===== config.mk =====
export PLATFORM = asap7
export DESIGN_NAME = pipelined_adder_sub
export DESIGN_NICKNAME = d
export VERILOG_FILES = /design/src/rtl/pipelined_adder_sub.sv
export SDC_FILE = /design/constraint.sdc
export NUM_CORES = 1
export LEC_CHECK = 0
export BUFFER_PORTS_ARGS = -buffer_cell BUFx2_ASAP7_75t_R
export CAP_MARGIN = 20
export CORE_ASPECT_RATIO = 1.5
export CORE_UTILIZATION = 40
export CORNER = BC
export DETAILED_ROUTE_END_ITERATION = 10
export PLACE_DENSITY = 0.64
export RECOVER_POWER = 50
export SLEW_MARGIN = 20
export SYNTH_ARGS = -nofsm -noshare
export SYNTH_HDL_FRONTEND = slang
export SYNTH_SLANG_ARGS = --single-unit

===== constraint.sdc =====
# times in ps, capacitances in fF
create_clock -name clk -period 350 [get_ports clk]
set_input_delay 70 -clock clk [delete_from_list [all_inputs] [get_ports clk]]
set_output_delay 70 -clock clk [all_outputs]
set_load 0.5 [all_outputs]

===== src/rtl/pipelined_adder_sub.sv =====
// pipelined_adder_sub: CHUNK-bit ripple slices, one slice per stage,
// valid/ready handshake with a single global stall enable.
module pipelined_adder_sub #(
  parameter int WIDTH = 32,
  parameter int CHUNK = 8
) (
  input  logic             clk,
  input  logic             rst_n,
  input  logic             in_valid,
  output logic             in_ready,
  input  logic [WIDTH-1:0] a,
  input  logic [WIDTH-1:0] b,
  input  logic             c_in,
  input  logic             sub,
  output logic             out_valid,
  input  logic             out_ready,
  output logic [WIDTH-1:0] sum,
  output logic             c_out,
  output logic             ovf
);

  localparam int STAGES = WIDTH / CHUNK;

  logic                         en;
  logic [STAGES-1:0]            v;
  logic [STAGES:0]              v_shift;
  logic [STAGES-1:0]            rc;
  logic [STAGES-1:0]            nc;
  logic [STAGES-1:0][WIDTH-1:0] ra;
  logic [STAGES-1:0][WIDTH-1:0] rb;
  logic [STAGES-1:0][WIDTH-1:0] rs;
  logic [STAGES-1:0][WIDTH-1:0] na;
  logic [STAGES-1:0][WIDTH-1:0] nb;
  logic [STAGES-1:0][WIDTH-1:0] ns;
  logic                         ro;
  logic                         nov;
  logic                         unused_tail;

  assign en       = !out_valid || out_ready;
  assign in_ready = en;
  assign v_shift  = {v, in_valid};

  // b is inverted once at entry so every slice is a plain add
  for (genvar k = 0; k < STAGES; k++) begin : g_stage
    logic [WIDTH-1:0] sa;
    logic [WIDTH-1:0] sb;
    logic [WIDTH-1:0] ss;
    logic             sc;
    logic [CHUNK:0]   part;

    if (k == 0) begin : g_head
      assign sa = a;
      assign sb = sub ? ~b : b;
      assign sc = sub | c_in;
      assign ss = '0;
    end else begin : g_body
      assign sa = ra[k-1];
      assign sb = rb[k-1];
      assign sc = rc[k-1];
      assign ss = rs[k-1];
    end

    assign part = {1'b0, sa[k*CHUNK +: CHUNK]}
                + {1'b0, sb[k*CHUNK +: CHUNK]}
                + {{CHUNK{1'b0}}, sc};

    assign na[k] = sa;
    assign nb[k] = sb;
    assign nc[k] = part[CHUNK];
    assign ns[k] = ss
                 | (WIDTH'(part[CHUNK-1:0]) << (k*CHUNK));
  end

  // carry into MSB recovered as a ^ b ^ sum at the top bit
  assign nov = na[STAGES-1][WIDTH-1]
             ^ nb[STAGES-1][WIDTH-1]
             ^ ns[STAGES-1][WIDTH-1]
             ^ nc[STAGES-1];

  always_ff @(posedge clk or negedge rst_n) begin
    if (!rst_n) begin
      v  <= '0;
      ra <= '0;
      rb <= '0;
      rs <= '0;
      rc <= '0;
      ro <= 1'b0;
    end else if (en) begin
      v  <= v_shift[STAGES-1:0];
      ra <= na;
      rb <= nb;
      rs <= ns;
      rc <= nc;
      ro <= nov;
    end
  end

  assign unused_tail = ^{ra[STAGES-1], rb[STAGES-1],
                         v_shift[STAGES]};

  assign out_valid = v[STAGES-1];
  assign sum       = rs[STAGES-1];
  assign c_out     = rc[STAGES-1];
  assign ovf       = ro;

endmodule


== Yosys cells after proc, flatten, opt, wreduce, memory -nomap -nowiden ==
Cells that the tools add are included.
W data, S select, Z words.

* Register bits: 305
* Input port bits: 70
* Output and inout bits: 36
* Logic and storage cells: 32

* Add/subtract/negate cells: 8
* Muxes and demuxes: 1
* Bitwise operators: 8
* Reductions and logical operators: 2

{| class="wikitable"
|+ Operators with widths
! cell !! number
|-
| $add A8 B8 Y9 || 4
|-
| $add A9 B1 Y9 || 4
|-
| $mux W32 || 1
|-
| $not A32 Y32 || 1
|-
| $or A32 B24 Y32 || 1
|-
| $or A32 B32 Y32 || 1
|-
| $or A8 B16 Y16 || 1
|-
| $xor A1 B1 Y1 || 3
|-
| $logic_not A1 Y1 || 1
|-
| $logic_or A1 B1 Y1 || 1
|-
| $or A1 B1 Y1 || 1
|}

== Depth between registers and ports, before layout ==
Gate-level depths: netlist of run 1.

* Depth in word-level cells: 5
* Depth in mapped cells: 13
* Mapped depth without buffers: 12

== Worst setup path after synthesis of run 1 ==
OpenSTA, ideal clock, no wires.

* Path kind: input -> register
* From: input port sub
* To: register rc[0]
* Setup time: 14.7 ps
* Arrival: 358.2 ps
* Required time: 335.3 ps
* Slack: -22.9 ps
* Stages on the path: 13
* Buffers on the path: 4
* Cells stage by stage: BUFx6f -> BUFx12f -> BUFx2 -> BUFx2 -> XNOR2x2 -> FAx1 -> FAx1 -> NAND2x1 -> MAJx2 -> AO22x1 -> AND3x2 -> AO32x1 -> OA21x2

* Longest elaborated chain between the ends: 3
* Elaborated cells between the ends (all ways): 4
* Those cells by class: 2 x add/sub; 1 x mux; 1 x bitwise

{| class="wikitable"
|+ Ends and longest elaborated chain
! element !! RTL line !! source
|-
| from (decl) || 14 || <nowiki>input logic sub,</nowiki>
|-
| $mux W32 || 53 || <nowiki>assign sb = sub ? ~b : b;</nowiki>
|-
| $add A8 B8 Y9 || 64 || <nowiki>+ {1'b0, sb[k*CHUNK +: CHUNK]}</nowiki>
|-
| $add A9 B1 Y9 (*) || 65 || <nowiki>+ {{CHUNK{1'b0}}, sc};</nowiki>
|-
| to (signal assigned) || 93 || <nowiki>rc <= nc;</nowiki>
|-
| to (decl) || 27 || <nowiki>logic [STAGES-1:0] rc;</nowiki>
|}

Mark *: on every way between the ends. The rest lies on a longest branch, timed or not.
A chain may end at the register's enable or synchronous reset.

== Worst setup path after layout of run 1 ==
* From: register ra (netlist bit g_stage[3].sa[24])
* To: register ro (netlist: ovf)

* Longest elaborated chain between the ends: 5

{| class="wikitable"
|+ Ends and longest elaborated chain
! element !! RTL line !! source
|-
| from (decl) || 29 || <nowiki>logic [STAGES-1:0][WIDTH-1:0] ra;</nowiki>
|-
| from (signal assigned) || 90 || <nowiki>ra <= na;</nowiki>
|-
| $add A8 B8 Y9 (*) || 64 ||
|-
| $add A9 B1 Y9 (*) || 65 ||
|-
| $or A32 B32 Y32 || 71 || <nowiki>| (WIDTH'(part[CHUNK-1:0]) << (k*CHUNK));</nowiki>
|-
| $xor A1 B1 Y1 || 77 || <nowiki>^ ns[STAGES-1][WIDTH-1]</nowiki>
|-
| $xor A1 B1 Y1 (*) || 78 || <nowiki>^ nc[STAGES-1];</nowiki>
|-
| to (signal assigned) || 94 || <nowiki>ro <= nov;</nowiki>
|-
| to (decl) || 35 || <nowiki>logic ro;</nowiki>
|}

Marked as above.

==> impl_metrics.yaml, run 1 <==
run_status:
  status: "finished clean"
logic_synthesis:
  synth_area_leaders: "DFFASRHQNx1 51%, AOI21x1 6.4%, AND2x2 5.3%, XOR2x2 4.7%, AO21x1 4.3%"
  avgSynthCellArea_um2: 0.161
  yosysTopAreaCellShare: 0.510
  postSynthCellCount: 852
  synthSimpleGateAreaFrac: 0.140
  synth-seq-cells: 185
  synth_commonest_cells: "185 x DFFASRHQNx1, 84 x AND2x2, 75 x AOI21x1"
  synth_compound_area_frac: 0.176
  synth_area_um2: 138
  synth_comb_area_leader: "compound AO/OA/AOI/OAI gates"
  synth_most_common_cell: "DFFASRHQNx1"
  synthAdderAreaFrac: 0.0402
  ys_seq_area_frac: 0.510
  synth_top_area_cell: "DFFASRHQNx1"
  postSynth.asyncResetShare: 1.00
  synth-xor-area-share: 0.0854
  yosys_most_used_dff: "DFFASRHQNx1"
  synth.distinct_cells: 35
  synth_warnings: 1
routing:
  ant_nets: 0
  avgRoutedWirePerCell_um: 1.72
  vias: 7961
  drt_iter0_drc: 253
  dr.pass1.iters: 4
  vias_per_cell: 6.12
  remaining_drc_errors: 0
  finalWirelength_um: 2230
cts:
  cts_made_buffers: 17
  cts_tree: "built"
  cts_root_buf: "BUFx8"
  insertion_delay_ps: 61
  post_cts_resized: 0
  ctsHoldBuffers: 0
  cts_buffer_depth: 2
  clkTransAtPathRegs_ps: 12
  ctsHtreeMaxLevel: 4
  numClockSinks: 185
  postCtsSetupBuffers: 0
cells_and_area:
  fin_area_um2: 163
  drive_gt1_frac: 0.351
  fin_nets: 1203
  antenna_cells: 0
  area_delta_synth_final_pct: 18.4
timing:
  worstMarginPinSlew_ps: 317
  slew_headroom: 0.0103
  skew_ps: 5.75
  whs_ps: 21.0
  finalWorstSetupSlack_ps: 48.9
  period_minus_slack_ps: 301
  max_freq_ghz: 3.32
  rsz0062_at_grt: "no"
  final-hold-violation-count: 0
  setup_viol: 0
  tns_ps: 0
  drv_slew: 0
  finalCritPeriodShare: 0.860
power:
  p_switching_uw: 1350
  peakVddDrop_uv: 9170
  p_clk_frac: 0.208
  p_seq_frac: 0.387
  powerDensity_nw_per_um2: 25500
  pwr-share-comb: 0.405
  leakagePower_uw: 0.0808
  p_int_uw: 2800
  swShare: 0.326
critical_path:
  crit_path_frequent_cell: "MAJx2"
  path_buf_inv: 2
  cp_max_fo: 2
  endpoint: "ovf$_DFFE_PN0P_"
  cp.depth: 12
  worst_path_max_delay_cell: "DFFASRHQNx1"
  r2r-end: "ovf$_DFFE_PN0P_"
  ff2ff_setup_slack_ps: 49
  end_kind: "register"
  arrival_ps: 345
  critPathTopFamily: "adder cells"
  cp_data_required_time_ps: 393
  critical_path_class: "reg -> reg"
  rr_worst_depth: 12
  max_stage_delay_ps: 38
  crit_start: "g_stage[3].sa[24]$_DFFE_PN0P_"
  r2r_start: "g_stage[3].sa[24]$_DFFE_PN0P_"
  start_kind: "register"
  crit_chain: "INVx1 -> FAx1 -> MAJx2 -> MAJx2 -> INVx1 -> FAx1 -> MAJx2 -> MAJx2 -> MAJx2 -> MAJx2 -> XOR2x2 -> AO21x1"
die:
  dieArea_um2: 424
  fp.dieH_um: 24.7
  fp.dieW_um: 17.1
  rows: 83
  start_util: 0.407
  ios: 106
  core_area_um2: 338
global_routing:
  grt_max_degree: 107
  grt-busiest-layer: "M2"
  grtUsagem2: 0.161
  grt-ovfl-total: 0
  grt_pass1_wl_um: 3730
  grtUsagem3: 0.124
  grt_pass1_vias: 7452
  grt_use_m4: 0.0206
  grtUsageTotal: 0.0666
min_path:
  hold_class: "in -> reg"
placed_design:
  hpwl_um: 1550
  placed_cell_area_um2: 156
  place_worst_setup_slack_ps: 38.4
  gp_congestion: 0.523
  port_buffers: 105
run:
  drv_cap: 0
[area by class of cell]
class,count,area [um^2]
Sequential cell,185,70.1
Multi-Input combinational cell,553,60.8
Fill cell,1728,175
Tap cell,166,4.84
Inverter,63,2.78
Clock buffer,21,6.08
Clock inverter,11,1.43
Tie cell,185,8.09
Timing Repair Buffer,117,8.81
[worst min path at each step]
stage	startpoint	endpoint	slack [ps]	cells past startpoint
after floorplan	v[2]$_DFFE_PN0P_	v[3]$_DFFE_PN0P_	36	1
after global placement	v[2]$_DFFE_PN0P_	v[3]$_DFFE_PN0P_	37	1
after detailed placement	v[2]$_DFFE_PN0P_	v[3]$_DFFE_PN0P_	37	1
after CTS	a[30]	g_stage[1].sa[30]$_DFFE_PN0P_	18	2
after global routing	a[22]	g_stage[1].sa[22]$_DFFE_PN0P_	18	2
final	in_valid	v[0]$_DFFE_PN0P_	21	2
[power groups by stage]
stage / clock network (uW) / logic, uW / registers, uW
global route: 901 / 1780 / 1630
CTS: 878 / 1690 / 1610
detailed placement: 0 / 1690 / 1620
global placement: 0 / 1670 / 1620
finish: 865 / 1680 / 1600
floorplan: 0 / 1480 / 1580
[per-stage QoR]
stage / instances / util / total power, uW
after global routing: 1301 / 0.483 / 4310
after global placement: 1269 / 0.461 / 3290
final: 1301 / 0.483 / 4150
after detailed placement: 1269 / 0.461 / 3310
after CTS: 1301 / 0.483 / 4180
after floorplan: 1036 / - / 3060
[metal layers]
| layer | vias up | share of wire | wire length, um |
|---|---|---|---|
| M1 | 3079 | - | - |
| M2 | 4557 | 0.43 | 964 |
| M3 | 267 | 0.47 | 1060 |
| M4 | 58 | 0.060 | 135 |
| M5 | 0 | 0.034 | 75 |
| M6 | 0 | 0 | 0 |
| M7 | - | 0 | 0 |
[cells in the final DEF (no fill, tap or decap), types with 50 or more instances in the layout]
cell / n
TIEHIx1: 185
AO21x1: 68
DFFASRHQNx1: 185
AOI21x1: 75
BUFx2: 111
AND2x2: 84
OA21x2: 50
NOR2x1: 57
INVx1: 62
NAND2x1: 60
[state kept, by name, indices dropped and copies added (netlist names)]
name	flops
ovf	1
sum	32
g_stage.ss	48
v	4
g_stage.sb	48
rc	4
g_stage.sa	48
[cells by family (layout without fill, tap and decap cells)]
| family | after synthesis | after routing |
|---|---|---|
| AO/OA/AOI/OAI | 225 | 225 |
| other | 1 | 185 |
| flip-flops | 185 | 185 |
| buffers and inverters | 113 | 212 |
| adder cells (fa/ha/maj) | 36 | 36 |
| AND/OR/NAND/NOR | 219 | 219 |
| XOR/XNOR | 73 | 73 |
[worst reg2reg max path: stages, from the launching register on]
cell and delay [ps]:
DFFASRHQNx1 38, INVx1 15, FAx1 27, MAJx2 27, MAJx2 21, INVx1 10
FAx1 20, MAJx2 25, MAJx2 22, MAJx2 21, MAJx2 22, XOR2x2 25
AO21x1 13
(Power assumes the default switching activity.)
==> run 2, diff against run 1 <==
- PLACE_DENSITY: 0.64 -> 0.72
==> impl_metrics.yaml, run 2 (synthesis results as in run 1) <==
run_status:
  status: "complete, but fails checks"
  violations: "slew limit"
die:
  fp.dieH_um: 24.7
  rows: 83
  fp.dieW_um: 17.1
  dieArea_um2: 424
  core_area_um2: 338
  ios: 106
  start_util: 0.407
timing:
  finalCritPeriodShare: 0.853
  skew_ps: 5.79
  max_freq_ghz: 3.35
  worstMarginPinSlew_ps: 334
  drv_slew: 36
  tns_ps: 0
  setup_viol: 0
  rsz0062_at_grt: "no"
  slew_headroom: -0.0446
  period_minus_slack_ps: 299
  final-hold-violation-count: 0
power:
  power_uw: 4170
  leakagePower_uw: 0.0811
  powerDensity_nw_per_um2: 25600
  peakVddDrop_uv: 8010
critical_path:
  path_buf_inv: 2
  critPathTopFamily: "adder cells"
  start_kind: "register"
  arrival_ps: 342
  cp_data_required_time_ps: 394
  worst_path_max_delay_cell: "DFFASRHQNx1"
  crit_chain: "INVx1 -> FAx1 -> MAJx2 -> MAJx2 -> INVx1 -> FAx1 -> MAJx2 -> MAJx2 -> MAJx2 -> MAJx2 -> XOR2x2 -> AO21x1"
  end_kind: "register"
  critical_path_class: "reg -> reg"
  cp_max_fo: 2
  max_stage_delay_ps: 38
  crit_path_frequent_cell: "MAJx2"
cts:
  ctsHtreeMaxLevel: 4
  cts_tree: "built"
  clkTransAtPathRegs_ps: 12
  cts_made_buffers: 17
  insertion_delay_ps: 61
  cts_buffer_depth: 2
  numClockSinks: 185
  post_cts_resized: 0
  cts_root_buf: "BUFx8"
  ctsHoldBuffers: 0
  postCtsSetupBuffers: 0
routing:
  vias_per_cell: 6.02
  finalWirelength_um: 2180
  dr.pass1.iters: 4
  remaining_drc_errors: 0
  vias: 7853
  ant_nets: 0
  avgRoutedWirePerCell_um: 1.67
  drt_iter0_drc: 262
cells_and_area:
  fin_nets: 1207
  antenna_cells: 0
  final_cell_mix: "185 x DFFASRHQNx1, 185 x TIEHIx1, 116 x BUFx2"
  area_delta_synth_final_pct: 18.5
  drive_gt1_frac: 0.351
  fillers: 1676
global_routing:
  grtUsagem3: 0.121
  grt-busiest-layer: "M2"
  grt_pass1_wl_um: 3630
  grt_max_degree: 107
  grtUsagem2: 0.152
  grtUsageTotal: 0.0650
  grt_pass1_vias: 7408
  grt-ovfl-total: 0
  grt_use_m4: 0.0243
placed_design:
  hpwl_um: 1570
  gp_congestion: 0.519
  port_buffers: 105
run:
  drv_cap: 0
min_path:
  hold_class: "in -> reg"
-- run 2: cell types whose count changed in the layout (fill, tap and decap cells not counted) --
cell	before	now
INVx5	2	1
BUFx2	111	116
BUFx3	4	5
BUFx8	1	5
INVx4	5	0
INVx1	62	63
CKINVDCx5p33	2	0
-- run 2: worst register-to-register path, stage delays in order (launching register included) --
cell         delay [ps]
DFFASRHQNx1          38
INVx1                15
FAx1                 27
MAJx2                27
MAJx2                21
INVx1                 9
FAx1                 20
MAJx2                26
MAJx2                22
MAJx2                21
MAJx2                22
XOR2x2               25
AO21x1               13
-- run 2: routing by layer --
layer  vias to the layer above  share of wire  routed length (um)
M1                        3083              -                   -
M2                        4420           0.41                 889
M3                         279           0.48                1060
M4                          69          0.072                 156
M5                           2          0.035                  77
M6                           0              0                   0
M7                           -              0                   0
-- run 2: final timing paths --
check	from	endpoint	slack, ps	cells past startpoint
max in group asynchronous	rst_n	g_stage[2].sa[30]$_DFFE_PN0P_	153	2
min	a[30]	g_stage[1].sa[30]$_DFFE_PN0P_	21	2
min reg2reg	g_stage[2].sb[25]$_DFFE_PN0P_	g_stage[3].sb[25]$_DFFE_PN0P_	35	1
min in group asynchronous	rst_n	g_stage[3].ss[4]$_DFFE_PN0P_	54	1
max reg2reg	g_stage[3].sa[24]$_DFFE_PN0P_	ovf$_DFFE_PN0P_	51	12
max	g_stage[3].sa[24]$_DFFE_PN0P_	ovf$_DFFE_PN0P_	51	12
-- run 2: through the flow --
stage / cell area, um^2 / instances / setup WS, ps / utilization / hold WS [ps]
after floorplan: 146 / 1036 / 1.60 / - / 35.6
after global placement: 156 / 1273 / 34.1 / 0.462 / 36.9
after detailed placement: 156 / 1273 / 33.2 / 0.462 / 37.1
after CTS: 163 / 1304 / 52.2 / 0.484 / 17.9
after global routing: 163 / 1304 / 42.5 / 0.483 / 17.9
final: 163 / 1304 / 51.3 / 0.483 / 20.7
-- run 2: final cells by class --
cell class              count  area (um^2)  area share
tie cells                 185         8.09      0.0497
clock buffers              27         6.93      0.0425
repair buffers            121         9.11      0.0559
well taps                 166         4.84      0.0297
clock inverters             4        0.321     0.00197
multi-input cells         553         60.8       0.373
flip-flops and latches    185         70.1       0.430
inverters                  63         2.76      0.0169
-- run 2: report_power, final --
part	switching [uW]	total [uW]	leakage (uW)	internal, uW
Combinational	721	1690	0.0519	969
Clock	315	875	0.00702	561
Sequential	287	1610	0.0222	1320
Total	1320	4170	0.0811	2850
